<file path="src/rtl/branch_predict_ctrl.sv">
// Two-bit saturating-counter branch predictor with ID-stage resolution,
// misprediction redirect and saturating performance counters.
module branch_predict_ctrl #(
   parameter int         BHT_IDX_W  = 4,
   parameter int         CNT_W      = 16,
   parameter logic [1:0] INIT_STATE = 2'b01
) (
   input  logic             clk,
   input  logic             rst,
   input  logic [31:0]      pc_if,
   input  logic [5:0]       op_if,
   input  logic [5:0]       op_id,
   input  logic [31:0]      pc_id,
   input  logic [4:0]       rt_id,
   input  logic [31:0]      rf_rd1,
   input  logic [31:0]      rf_rd2,
   input  logic             pred_taken_id,
   input  logic [1:0]       Jump,
   input  logic             stall_id,
   output logic             pred_taken_if,
   output logic [1:0]       Branch,
   output logic             IF_flush,
   output logic [CNT_W-1:0] br_cnt,
   output logic [CNT_W-1:0] mispred_cnt
);

   localparam int NENT = 1 << BHT_IDX_W;

   localparam logic [5:0] OP_REGIMM = 6'b000001;
   localparam logic [5:0] OP_BEQ    = 6'b000100;
   localparam logic [5:0] OP_BNE    = 6'b000101;
   localparam logic [5:0] OP_BLEZ   = 6'b000110;
   localparam logic [5:0] OP_BGTZ   = 6'b000111;

   logic [NENT-1:0][1:0]  bht_q, bht_d;
   logic [CNT_W-1:0]      br_cnt_q, br_cnt_d, mis_cnt_q, mis_cnt_d;
   logic [BHT_IDX_W-1:0]  idx_if, idx_id;
   logic                  is_br_if, is_br_id, taken_id, resolved, mispred;
   logic signed [31:0]    rs_s, rt_s;

   // Only the index bits of the PCs feed the table.
   logic unused_pc_bits;
   assign unused_pc_bits = ^{pc_if[31:BHT_IDX_W+2], pc_if[1:0],
                             pc_id[31:BHT_IDX_W+2], pc_id[1:0]};

   assign idx_if = pc_if[BHT_IDX_W+1:2];
   assign idx_id = pc_id[BHT_IDX_W+1:2];
   assign rs_s   = rf_rd1;
   assign rt_s   = rf_rd2;

   // IF cannot see rt yet, so any REGIMM is treated as a branch there.
   assign is_br_if = (op_if == OP_REGIMM) || (op_if == OP_BEQ) || (op_if == OP_BNE) ||
                     (op_if == OP_BLEZ)   || (op_if == OP_BGTZ);

   assign pred_taken_if = is_br_if && bht_q[idx_if][1];

   always_comb begin
      is_br_id = 1'b1;
      taken_id = 1'b0;
      case (op_id)
         OP_BEQ:  taken_id = (rs_s == rt_s);
         OP_BNE:  taken_id = (rs_s != rt_s);
         OP_BLEZ: taken_id = (rs_s <= 0);
         OP_BGTZ: taken_id = (rs_s > 0);
         OP_REGIMM: begin
            if (rt_id == 5'b00000)      taken_id = (rs_s < 0);
            else if (rt_id == 5'b00001) taken_id = (rs_s >= 0);
            else                        is_br_id = 1'b0;
         end
         default: is_br_id = 1'b0;
      endcase
   end

   assign resolved = is_br_id && !stall_id;
   assign mispred  = resolved && (taken_id != pred_taken_id);

   always_comb begin
      Branch = 2'b00;
      if (mispred)            Branch = taken_id ? 2'b10 : 2'b11;
      else if (pred_taken_if) Branch = 2'b01;
   end

   assign IF_flush = mispred || ((Jump == 2'b01) && !stall_id);

   always_comb begin
      bht_d     = bht_q;
      br_cnt_d  = br_cnt_q;
      mis_cnt_d = mis_cnt_q;
      if (resolved) begin
         if (taken_id && bht_q[idx_id] != 2'b11)
            bht_d[idx_id] = bht_q[idx_id] + 2'b01;
         else if (!taken_id && bht_q[idx_id] != 2'b00)
            bht_d[idx_id] = bht_q[idx_id] - 2'b01;
         if (br_cnt_q != '1) br_cnt_d = br_cnt_q + 1'b1;
      end
      if (mispred && mis_cnt_q != '1) mis_cnt_d = mis_cnt_q + 1'b1;
   end

   always_ff @(posedge clk) begin
      if (rst) begin
         bht_q     <= {NENT{INIT_STATE}};
         br_cnt_q  <= '0;
         mis_cnt_q <= '0;
      end else begin
         bht_q     <= bht_d;
         br_cnt_q  <= br_cnt_d;
         mis_cnt_q <= mis_cnt_d;
      end
   end

   assign br_cnt      = br_cnt_q;
   assign mispred_cnt = mis_cnt_q;

endmodule

</file>
<file path="config.mk">
export PLATFORM = ihp-sg13g2
export DESIGN_NAME = branch_predict_ctrl
export DESIGN_NICKNAME = d
export VERILOG_FILES = /design/src/rtl/branch_predict_ctrl.sv
export SDC_FILE = /design/constraint.sdc
export NUM_CORES = 1
export LEC_CHECK = 0
export ABC_AREA = 1
export BUFFER_PORTS_ARGS = -buffer_cell sg13g2_buf_4
export CORE_MARGIN = 25
export CORE_UTILIZATION = 51
export DETAILED_ROUTE_END_ITERATION = 16
export GPL_TIMING_DRIVEN = 0
export PLACE_DENSITY = 0.86
export SLEW_MARGIN = 5
export SYNTH_ARGS = -nofsm -noshare
export SYNTH_HDL_FRONTEND = slang
export SYNTH_SLANG_ARGS = --single-unit
</file>
<file path="constraint.sdc">
create_clock -name clk -period 2.2 [get_ports clk]
set_clock_uncertainty 0.15 [all_clocks]
set_input_delay 0.33 -clock clk [delete_from_list [all_inputs] [get_ports clk]]
set_output_delay 0.33 -clock clk [all_outputs]
set_load 0.05 [all_outputs]
</file>
# == Word-level counts from Yosys, hierarchy flattened ==
# Cells that the tools add are included.
# op_classes
n_bitwise,0
magnitude_cmp,7
eq_ne,18
n_mul,0
add_sub_neg,4
reduce_logical,21
muxes,19
div,0
n_shift,0
# op_table
operator,count
bitwise mux 32 bit,2
two-way mux 32 bit,2
"== test 6 x 3 -> 1 bit, second input constant",8
"adder 16 x 1 -> 16 bit, second input constant",2
== test 32 bit,1
">= comparator 32 x 1 -> 1 bit, second input constant",1
"greater-than comparator 32 x 1 -> 1 bit, second input constant",1
"less-or-equal comparator 32 x 1 -> 1 bit, second input constant",1
"< comparator 32 x 1 -> 1 bit, second input constant",1
"!= test 16 bit, second input constant",2
!= test 32 bit,1
binary-select mux 2 bit (select 4 bit),2
"== test 6 x 1 -> 1 bit, second input constant",2
"< comparator 4 x 5 -> 1 bit, second input constant",2
demux 2 bit (select 4 bit),1
logical AND 1 bit,8
two-way mux 2 bit,4
two-way mux 1 bit,6
"== test 5 x 1 -> 1 bit, second input constant",1
zero test 5 bit,1
logical OR 1 bit,5
case mux 1 bit (5 select lines),1
">= comparator 4 x 1 -> 1 bit, second input constant",1
AND reduction 2 bit,2
other kinds (9),11
# word_totals
mem_bits_rw,0
wordCells,87
out_inout_bits,36
latch_bits,0
memories,0
rom_bits,0
regBits,64

# == Longest topological paths before layout ==
# Gate-level depths: netlist of run 1.
# depth
word_depth,8
ltp_mapped,17
depth_no_buf,17

# == Worst setup path before layout of run 1 ==
# Ideal clock, no wire load.
# synth_timing
path_kind,input-to-output
start,input port pc_if[4]
end,output port Branch[0]
path_buffers,2
t_arrival_ns,1.563
cell_stages,9
setup_slack_ns,0.157
t_required_ns,1.720
path_cell_list,buf_1 > buf_1 > o21ai_1 > nand3_1 > nand3_1 > nand2_1 > a21oi_1 > nand2_1 > o21ai_1
# synth_via
elab_chain_len,5
# synth_lines
element,line,source
"start, declared",10,"input logic [31:0] pc_if,"
binary-select mux 2 bit (select 4 bit),55,assign pred_taken_if = is_br_if && bht_q[idx_if][1];
two-way mux 2 bit (not written as such),55,
logical AND 1 bit,55,
via pred_taken_if,20,"output logic pred_taken_if,"
two-way mux 1 bit,80,else if (pred_taken_if) Branch = 2'b01;
two-way mux 2 bit,79,if (mispred) Branch = taken_id ? 2'b10 : 2'b11;
"end, declared",21,"output logic [1:0] Branch,"
# The timed path passes the listed nets, and every way through them passes these cells. The select of a mux whose other input is x is not followed.

# == Worst setup path in the final report of run 1 ==
# layout_timing
start,input port pc_id[3]
end,register bht_q[2] (netlist name)
# layout_via
elab_chain_len,7
elab_cells_between_ends,19
# layout_lines
element,line,source
"start, declared",13,"input logic [31:0] pc_id,"
< comparator 4 x 5 -> 1 bit (not written as such) / >= comparator 4 x 1 -> 1 bit (equally long branches),"91, 93",
logical AND 1 bit (not written as such),"91, 93",
two-way mux 2 bit (not written as such),"91, 93",
demux 2 bit (select 4 bit),"91, 93",
bitwise mux 32 bit,93,bht_d[idx_id] = bht_q[idx_id] - 2'b01;
two-way mux 32 bit,92,else if (!taken_id && bht_q[idx_id] != 2'b00)
two-way mux 32 bit,90,if (taken_id && bht_q[idx_id] != 2'b11)
"end signal, assigned",101,bht_q <= {NENT{INIT_STATE}};
"end signal, assigned",105,bht_q <= bht_d;
"end, declared",35,"logic [NENT-1:0][1:0] bht_q, bht_d;"
# Several ways; a longest one is shown, not always the timed one. The select of a mux whose other input is x is not followed.
# A chain may end at the register's enable or synchronous reset.

==> impl_results.md, run 1 <==
* Fmax at ~0.47 GHz
* Detail-routed via count per cell at 5.64
* Final Slew Violations at 0
* Max clock buf depth at 2
* Share of cells above drive strength 1 at between 20% and 30%
* Global route overflow at 0
* Leading area contributor after synthesis: dfrbpq_1
* Seq cells post-synth at 64
* Ant diodes at 0
* Layout Nets at 1060
* Sink Count at 64
* WL Metal4 at approximately 2100 um
* Initial cell density of the core at roughly 53%
* Io pins at between 150 and 200
* Clock root buffer: buf_4
* Slew margin rel. at 90.0%
* Total power draw at ~2.7 mW
* Max-fanout violation count at 1
* Worst-Skew Late Latency at approximately 0.33 ns
* Final WL at about 23000 um
* Worst Setup SP: pc_id[3]
* Worst EP arrival at around 2.2 ns
* Post-Syn Instances at 621
* Synth top area share at 39.8%
* N_taps at 0
* Post-Place Cells at around 830
* Syn Area/Cell at 12.7 um2
* Die width at between 150 and 200 um
* Drt first pass iters at 5
* Worst hold path type: in -> reg
* Minimum clock period at 2.15 ns
* Filler cell count at about 660
* Iter 0 DRT Violations at around 340
* Metal3 WL post-DR at ~8900 um
* HP Start: rst
* Psw at 0.490 mW
* Core area at roughly 15000 um2
* DRT antenna net count at 0
* Final setup violation count at 0
* Static leakage at 311 nW
* # DRC at 0
* Largest net degree at the start of global routing at 17
* Cell Area, Synth at slightly below 8000 um2
* Worst vdd ir at between 4 and 5 mV
* Global placement routability congestion at between 0.5 and 0.6
* Measured slew at the worst slew-check pin at between 0.2 and 0.25 ns
* Routed Metal2 length at about 12000 um
* Total GRT Usage at 9.59%
* Final period utilization at about 98%
* Die Ht at between 150 and 200 um
* Reg-to-reg startpoint: mispred_cnt[0]$_SDFFE_PP0P_
* Hpwl dp at 17000 um
* H-tree depth at 4
* PwrDens at between 200 and 250 nW/um2
* CP required at 2.23 ns
* Reg clk slew, reported paths at approximately 0.030 ns
* Synth Warn # at 1
* Most frequently used flop master after synthesis: dfrbpq_1
* Count of different cell masters after synthesis at 26
* CTS buffer count at 17
* Hold_buf cts at 0
* # rows at 32
* Critical Path Fanout Max at 8
* Area post-placement at 10300 um2
* Pre-CTS setup slack at -0.389 ns
* Worst setup SP type: input pin
* Final cell count without fillers at 907
* Share of total power in the clock network at between 30% and 40%
* Final worst slack at between 0.05 and 0.06 ns
* Final Core Density at between 70% and 80%
* Detailed-route wire length per cell at 24.9 um
* Post-Layout Inst Area at roughly 11000 um2
* Sequential Power Share at around 56%
* Port Buffer Count at approximately 130
* Layout area overhead at 43.6%
* Failing checks: fanout limit
* Antenna violations before repair at 0
* Critical path endpoint category: register
* Pint at about 2.2 mW
* Vias in the first global route at 4941
* CTS tree: built
* Outcome: finished with violations
* Post-synthesis sequential area ratio at 39.8%
* Die ar. at a little over 30000 um2
* Largest cells by area after synthesis: dfrbpq_1, nand2_1, nor2_1
* Combinational share of power at roughly 11%
* Final Hold Fails at 0
* Sw Share at a little under a fifth
* Max-cap viol count at 0
* Crit Path Class: in -> reg
* First-pass GRT wire length at about 33000 um
* Routed via count at 5114
-- worst paths after layout --
path	end	slack (ns)	depth (start not counted)
hold reg to reg	bht_q[24]$_SDFFE_PP1P_	0.16	2
hold / removal	mispred_cnt[8]$_SDFFE_PP0P_	0.15	3
setup reg to reg	mispred_cnt[4]$_SDFFE_PP0P_	0.06	18
setup / recovery	bht_q[2]$_SDFFE_PP1P_	0.05	19
-- Yosys cell counts, types with 8 or more instances --
master    instances
dfrbpq_1         64
nand3_1          32
nor2_1           81
xnor2_1          38
buf_1            12
inv_1            62
nor2b_1          32
nand2_2           8
a21oi_1          56
o21ai_1          38
a22oi_1          15
nor2_2            9
nand2_1         137
-- cell usage in the layout (no fill, tap or decap), types with 13 or more instances in the layout --
cell type | synthesis | routed
nand2_1 | 137 | 132
buf_4 | 1 | 131
buf_1 | 12 | 81
nor2_1 | 81 | 77
tiehi | 1 | 64
dfrbpq_1 | 64 | 61
inv_1 | 62 | 60
a21oi_1 | 56 | 54
o21ai_1 | 38 | 38
xnor2_1 | 38 | 38
nand3_1 | 32 | 32
nor2b_1 | 32 | 23
buf_8 | 0 | 19
a22oi_1 | 15 | 15
nand2_2 | 8 | 13
nor2_2 | 9 | 13
-- stage by stage --
step                      setup TNS [ns]  hold slack, ns
after global placement            -0.846           0.139
final                                  0           0.147
after floorplan                        0           0.125
after detailed placement          -13.29           0.149
after global routing              -0.867           0.133
after CTS                       -0.00402           0.102
-- layout make-up --
class | count | area (um2) | area share (%)
Multi-Input combinational cell | 476 | 4330 | 38.3
Sequential cell | 64 | 3140 | 27.8
Timing Repair Buffer | 206 | 2470 | 21.9
Tie cell | 64 | 464 | 4.11
Clock buffer | 17 | 392 | 3.47
Inverter | 62 | 341 | 3.02
Buffer | 18 | 161 | 1.43
-- timing repair --
action / in CTS / in global routing
setup buffers: 44 / 26
gates resized for setup: 8 / 30
hold endpoints to repair: 0 / 0
setup endpoints to repair: 35 / 48
pin swaps: 2 / 12
-- power by group through the flow --
stage	registers, mW	logic, mW	clock network, mW
2_1_floorplan	1.55	0.131	0
3_3_place_gp	1.55	0.266	0
3_5_place_dp	1.55	0.285	0
4_1_cts	1.54	0.287	0.888
5_1_grt	1.53	0.329	0.949
6_report	1.54	0.303	0.883
-- worst max-delay path: stages --
cell     delay (ns)
buf_4          0.08
nor2_2         0.04
buf_1          0.15
a22oi_1        0.14
nand2_1        0.07
nand2_1        0.04
nand2_1        0.06
nor2_1         0.07
buf_2          0.09
buf_1          0.17
or2_1          0.13
nand2_1        0.07
nand2_2        0.05
nand2_2        0.09
buf_2          0.11
buf_2          0.14
nor2b_2        0.12
a21oi_1        0.11
o21ai_1        0.09
-- routing by layer --
metal	vias up	GRT usage [%]	part of all wire, %
Metal5	-	0	0.28
Metal2	2256	24.7	51
Metal3	297	14.0	39
Metal1	2554	-	-
Metal4	7	0.942	9.2
-- cell families after synthesis --
family	count (synthesis)	synth area share (%)
other cells	1	0.0922
compound gates	109	12.9
buf+inv	80	6.15
flops	64	39.8
simple gates	324	33.1
xor+xnor	43	7.93
-- registers in the layout, summed over array words and instances (netlist names) --
register / cells
bht_q: 32
br_cnt: 16
mispred_cnt: 16
Power figures use the tool's default switching activity.
==> run 2: changes to the inputs <==
==> constraint.sdc (replaced) <==
create_clock -name clk -period 2.2 [get_ports clk]
set_clock_uncertainty 0.15 [all_clocks]
set_input_delay 0 -clock clk [delete_from_list [all_inputs] [get_ports clk]]
set_output_delay 0 -clock clk [all_outputs]
set_load 0.05 [all_outputs]
==> run 2 against run 1 <==
Compared with the run above:
- die area unchanged
- sequential cell count unchanged
- critical endpoint is now mispred_cnt[1]$_SDFFE_PP0P_
- worst setup slack improved by 0.00080 ns
- via count decreased by 0.65%
- maximum frequency is essentially flat
- non-clock buffer count up 2
- the run ends with hold timing, fanout limit unresolved
- utilization grew 0.28 points
- worst hold slack worse by 0.28 ns
- final cell count increased by 0.22%
- power up 0.59%
==> impl_results.md, run 2 (synthesized netlist as in run 1, its figures left out) <==
* Failing checks: hold timing, fanout limit
* Worst hold path type: in -> reg
* # DRC at 0 (unchanged)
* Max clock buf depth at 2 (unchanged)
* Measured slew at the worst slew-check pin at 0.272 ns (+0.0222 ns)
* Total GRT Usage at 10.1% (+0.50 points)
* Antenna violations before repair at 0 (unchanged)
* Largest net degree at the start of global routing at 17 (unchanged)
* Worst path buffer plus inverter count at 6 (unchanged)
* CTS tree: built
* Worst path cell trace: nand3_1 -> buf_1 -> nor2_2 -> nand3_1 -> buf_2 -> nor2_2 -> nand2_2 -> nor3_2 -> nand2b_1 -> nor3_2 -> nand3_1 -> nor2b_1 -> buf_4 -> buf_4 -> buf_2 -> buf_4 -> nand2_1 -> a21oi_1
* Post-Place Cells at 832 (unchanged)
* Global route overflow at 0 (unchanged)
* Detail-routed via count per cell at 5.59 (-0.86%)
* Critical Path Fanout Max at 8 (unchanged)
* Reg clk slew, reported paths at 0.04 ns (about the same)
* Core area at 14900 um2 (unchanged)
* Routed via count at 5081 (-0.65%)
* H-tree depth at 4 (unchanged)
* Fmax at 0.466 GHz (about the same)
* Drt first pass iters at 5 (unchanged)
* CTS buffer count at 17 (unchanged)
* Die width at 174 um (unchanged)
* Worst setup SP type: register
* CP peak stage delay at 0.21 ns (+0.04 ns)
* Outcome: finished with violations
* Most frequent cells in the layout: nand2_1, buf_4, nor2_1
* HP Start: pc_id[2]
* Static leakage at 309 nW (-0.77%)
* Largest Register: bht_q
* Final WL at 23100 um (+2.2%)
* Worst vdd ir at 4.42 mV (+2.9%)
* Ant diodes at 0 (unchanged)
* Layout Nets at 1062 (+0.19%)
* Iter 0 DRT Violations at 374 (+11%)
* Sink Count at 64 (unchanged)
* Post-Layout Inst Area at 11300 um2 (+0.37%)
* Vias in the first global route at 5053 (+2.3%)
* Clock root buffer: buf_4
* Die Ht at 174 um (unchanged)
* Crit Path Class: reg -> reg
* CP required at 2.26 ns (+0.03 ns)
* N_taps at 0 (unchanged)
* RSZ-0062 raised after global routing: yes
* Final setup violation count at 0 (unchanged)
* Final cell count without fillers at 909 (+0.22%)
* Hold slack at -0.129 ns (-0.276 ns)
* Final worst slack at 0.0523 ns (+0.000804 ns)
* Final Slew Violations at 0 (unchanged)
* Die ar. at 30400 um2 (unchanged)
* Global placement routability congestion at 0.583 (unchanged)
* Max-cap viol count at 0 (unchanged)
* Fin Setup TNS at 0 ns (unchanged)
* # rows at 32 (unchanged)
* Layout area overhead at 44.1%
* Worst EP arrival at 2.21 ns (+0.03 ns)
* Minimum clock period at 2.15 ns (-0.000804 ns)
* First-pass GRT wire length at 34800 um (+4.8%)
* Worst-Skew Late Latency at 0.34 ns (about the same)
* Pre-CTS setup slack at -0.264 ns (+0.124 ns)
* Final Hold Fails at 2 (+2)
* Port Buffer Count at 128 (unchanged)
* PwrDens at 241 nW/um2 (+0.22%)
* Final period utilization at 97.6% (about the same)
* Area post-placement at 10300 um2 (unchanged)
* Max reg flops at 32 (unchanged)
* Commonest non-fill, non-tap cell in the layout: nand2_1
* DRT antenna net count at 0 (unchanged)
* Total power draw at 2.74 mW (+0.59%)
* Share of cells above drive strength 1 at 20.9% (-1.7 points)
* Top delay family on crit path: simple AND/OR/NAND/NOR gates
* Max-fanout violation count at 1 (unchanged)
* Io pins at 187 (unchanged)
* Initial cell density of the core at 52.8% (unchanged)
* Crit-path slowest cell: dfrbpq_2
* Critical path endpoint category: register
* Worst Setup SP: mispred_cnt[2]$_SDFFE_PP0P_
* Hold_buf cts at 13 (+13)
* Reg-to-reg startpoint: mispred_cnt[2]$_SDFFE_PP0P_
* Detailed-route wire length per cell at 25.4 um (+2.0%)
* Slew margin rel. at 89.2% (-0.88 points)
* Hpwl dp at 17000 um (unchanged)
-- run 2: changes by cell type in the layout (fill, tap and decap cells not counted), sizes merged --
cell and change:
buf -11, dlygate4sd3 +13
-- run 2: repair_timing --
action,in CTS,in global routing
pin swaps,3,10
endpoints found under the hold margin,48,2
setup buffers,45,15
resized for setup,3,18
setup endpoints to repair,14,48
-- run 2: layout make-up --
cell class	instances	area, um2
multi-input cells	476	4280
tie cells	64	464
clock buffers	17	392
plain buffers	18	147
fillers	667	3580
repair buffers	208	2580
flip-flops and latches	64	3140
inverters	62	339
-- run 2: worst min-delay path: cells and delay by family --
family,cells,cell delay (ns)
buffers and inverters,1,0.06
and+or+nand+nor,4,0.23
-- run 2: final timing paths --
kind / to / slack [ns] / cells past startpoint
setup / recovery: mispred_cnt[1]$_SDFFE_PP0P_ / 0.05 / 18
hold / removal: bht_q[6]$_SDFFE_PP1P_ / -0.13 / 5
setup reg to reg: mispred_cnt[1]$_SDFFE_PP0P_ / 0.05 / 18
hold reg to reg: bht_q[24]$_SDFFE_PP1P_ / 0.16 / 2
-- run 2: metrics by stage --
step	util [%]	hold WS, ns
2_1_floorplan	-	0.0426
3_3_place_gp	68.3	0.0909
3_5_place_dp	69.2	0.0984
4_1_cts	75.5	-0.147
5_1_grt	76.0	-0.107
6_report	76.0	-0.129
-- run 2: metal layers --
| metal | up-vias | wire [um] | global-route usage, % |
|---|---|---|---|
| Metal3 | 296 | 8930 | 14.3 |
| Metal2 | 2228 | 11900 | 26.3 |
| Metal1 | 2555 | - | - |
| Metal4 | 2 | 2230 | 1.19 |
| Metal5 | - | 6 | 0 |
-- run 2: power by group --
part / internal [mW] / switching [mW] / total (mW)
clock: 0.547 / 0.346 / 0.893
combinational: 0.156 / 0.153 / 0.309
sequential: 1.53 / 0.00154 / 1.54
==> run 3: changes to the inputs <==
CTS_BUF_LIST = sg13g2_buf_16   (was not set)
SKIP_LAST_GASP = 1   (was not set)
==> run 3 against run 2 <==
Compared with the run above:
- largest cell class unchanged
- clock power up 71%
- largest power group unchanged
- critical path type is now in -> reg
- power up 23%
- the flow finishes with violations (fanout limit)
- critical endpoint is now bht_q[2]$_SDFFE_PP1P_
- critical path depth unchanged
- final cell count down 2.1%
- worst hold slack better by 0.16 ns
- sequential cell count unchanged
- non-clock buffer count down 19
- die area unchanged
- maximum frequency about the same
- first-iteration DRC count up 4.8%
==> impl_results.md, run 3 (synthesized netlist as in run 1, its figures left out) <==
* Post-Layout Inst Area at 11500 um2 (+1.7%)
* Worst vdd ir at 4.76 mV (+7.9%)
* Crit-path slowest cell: dlygate4sd3_1
* Largest Register: bht_q
* Area post-placement at 10300 um2 (unchanged)
* N_taps at 0 (unchanged)
* Top layer in use: Metal5
* Sink Count at 64 (unchanged)
* Reg clk slew, reported paths at 0.02 ns (-0.02 ns)
* Layout area overhead at 46.6%
* Max-cap viol count at 0 (unchanged)
* Max-fanout violation count at 1 (unchanged)
* Antenna violations before repair at 0 (unchanged)
* First-pass GRT wire length at 33400 um (-3.9%)
* Crit Path Class: in -> reg
* Global route overflow at 0 (unchanged)
* Total power draw at 3.37 mW (+23%)
* Fmax at 0.466 GHz (about the same)
* Commonest non-fill, non-tap cell in the layout: nand2_1
* Routed via count at 4898 (-3.6%)
* Metal3 WL post-DR at 8870 um (-0.65%)
* Port Buffer Count at 128 (unchanged)
* Slew margin rel. at 89.7% (+0.59 points)
* Filler cell count at 624 (-6.4%)
* Static leakage at 309 nW (+0.24%)
* Final Slew Violations at 0 (unchanged)
* Detail-routed via count per cell at 5.50 (-1.5%)
* Post-Place Cells at 832 (unchanged)
* Final setup violation count at 0 (unchanged)
* Psw at 0.572 mW (+14%)
* Worst-Skew Late Latency at 0.21 ns (-0.13 ns)
* Io pins at 187 (unchanged)
* Final WL at 22300 um (-3.4%)
* Worst EP arrival at 2.07 ns (-0.14 ns)
* Die ar. at 30400 um2 (unchanged)
* Failing checks: fanout limit
* H-tree depth at 4 (unchanged)
* Clock root buffer: buf_16
* Outcome: finished with violations
* # rows at 32 (unchanged)
* Detailed-route wire length per cell at 25.0 um (-1.3%)
* PwrDens at 292 nW/um2 (+21%)
* Worst hold path type: in -> reg
* Final Hold Fails at 0 (-2)
* Sw Share at 17.0% (-1.3 points)
* Critical path endpoint category: register
* Die width at 174 um (unchanged)
* Crit path top cell by count: nand2_1
* Initial cell density of the core at 52.8% (unchanged)
* # DRC at 0 (unchanged)
* Share of cells above drive strength 1 at 21.9% (+1.0 points)
* Critical Path Fanout Max at 8 (unchanged)
* Worst path cell trace: dlygate4sd3_1 -> buf_4 -> nand2_1 -> inv_1 -> nand2_1 -> nand2_1 -> nor2_1 -> buf_2 -> buf_2 -> nand2_1 -> nand3_1 -> nand2_1 -> nand2_1 -> buf_2 -> buf_2 -> nor2b_2 -> a21oi_1 -> o21ai_1
* Worst setup SP type: input pin
* Pint at 2.80 mW (+25%)
* Vias in the first global route at 4896 (-3.1%)
* Minimum clock period at 2.15 ns (-0.00115 ns)
* Final period utilization at 97.6% (about the same)
* Ant diodes at 0 (unchanged)
* Layout Nets at 1043 (-1.8%)
* RSZ-0062 raised after global routing: yes
* Final worst slack at 0.0534 ns (+0.00115 ns)
* Largest net degree at the start of global routing at 17 (unchanged)
* CTS buffer count at 17 (unchanged)
* Global placement routability congestion at 0.583 (unchanged)
* Iter 0 DRT Violations at 392 (+4.8%)
* Most frequent cells in the layout: nand2_1, buf_4, nor2_1
* CTS tree: built
* Combinational share of power at 9.0% (-2.3 points)
* Final Core Density at 77.3% (+1.3 points)
* Final cell count without fillers at 890 (-2.1%)
* Sequential Power Share at 45.6% (-11 points)
* CP required at 2.12 ns (-0.14 ns)
* Hold slack at 0.0353 ns (+0.164 ns)
* Max clock buf depth at 2 (unchanged)
* Total GRT Usage at 9.66% (-0.43 points)
* Fin Setup TNS at 0 ns (unchanged)
* Measured slew at the worst slew-check pin at 0.257 ns (-0.0148 ns)
* Core area at 14900 um2 (unchanged)
* Die Ht at 174 um (unchanged)
* Drt first pass iters at 5 (unchanged)
* Max reg flops at 32 (unchanged)
* Share of total power in the clock network at 45.3% (+13 points)
* Hpwl dp at 17000 um (unchanged)
* DRT antenna net count at 0 (unchanged)
* Routed Metal2 length at 12100 um (+1.4%)
* Pre-CTS setup slack at -0.264 ns (unchanged)
* WL Metal4 at 1280 um (-43%)
* CP peak stage delay at 0.35 ns (+0.14 ns)
[run 3: changes by cell type in the layout (fill, tap and decap cells not counted), moves of 3 or more]
cell	change
buf_1	-9
nor2b_2	+3
nor2b_1	-3
buf_8	-16
buf_16	+17
dlygate4sd3_1	-8
[run 3: cell type report]
cell class | count | area (um2) | area share (%)
Multi-Input combinational cell | 476 | 4310 | 37.3
Sequential cell | 64 | 3140 | 27.2
Timing Repair Buffer | 189 | 2370 | 20.5
Clock buffer | 17 | 771 | 6.68
Tie cell | 64 | 464 | 4.03
Inverter | 62 | 339 | 2.94
Buffer | 18 | 147 | 1.27
[run 3: layer usage]
layer / global-route usage (%) / up-vias
Metal4: 0.362 / 8
Metal5: 0 / -
Metal1: - / 2520
Metal3: 14.2 / 215
Metal2: 25.4 / 2155
[run 3: power by group through the flow]
stage                     Clock, mW  Combinational, mW  Sequential, mW
after floorplan                   0              0.131            1.55
after global placement            0              0.266            1.55
after detailed placement          0              0.285            1.55
after CTS                      1.54              0.292            1.54
final                          1.53              0.305            1.54
after global routing           1.59              0.331            1.54
[run 3: worst max-delay path: cells and delay by family]
kind            cells  cell delay [ns]
compound gates      2             0.16
simple gates        9             0.89
buf+inv             7             1.01
[run 3: path summary, 6_finish.rpt]
check                                                 start                            to  slack [ns]  cells past startpoint
worst max-delay path                               pc_id[5]         bht_q[2]$_SDFFE_PP1P_        0.05                     18
worst min-delay path                               pc_id[4]        bht_q[15]$_SDFFE_PP0P_        0.04                      5
worst max register to register  mispred_cnt[1]$_SDFFE_PP0P_  mispred_cnt[13]$_SDFFE_PP0P_        0.13                     17
worst min register to register       bht_q[24]$_SDFFE_PP1P_        bht_q[24]$_SDFFE_PP1P_        0.16                      2
[run 3: repair_timing]
action | 4_1_cts | 5_1_grt
setup endpoints to repair | 14 | 41
hold buffers | 5 | 0
pin swaps | 5 | 6
cloned | 0 | 0
resized for setup | 4 | 22
setup buffers | 27 | 14
hold endpoints to repair | 12 | 0
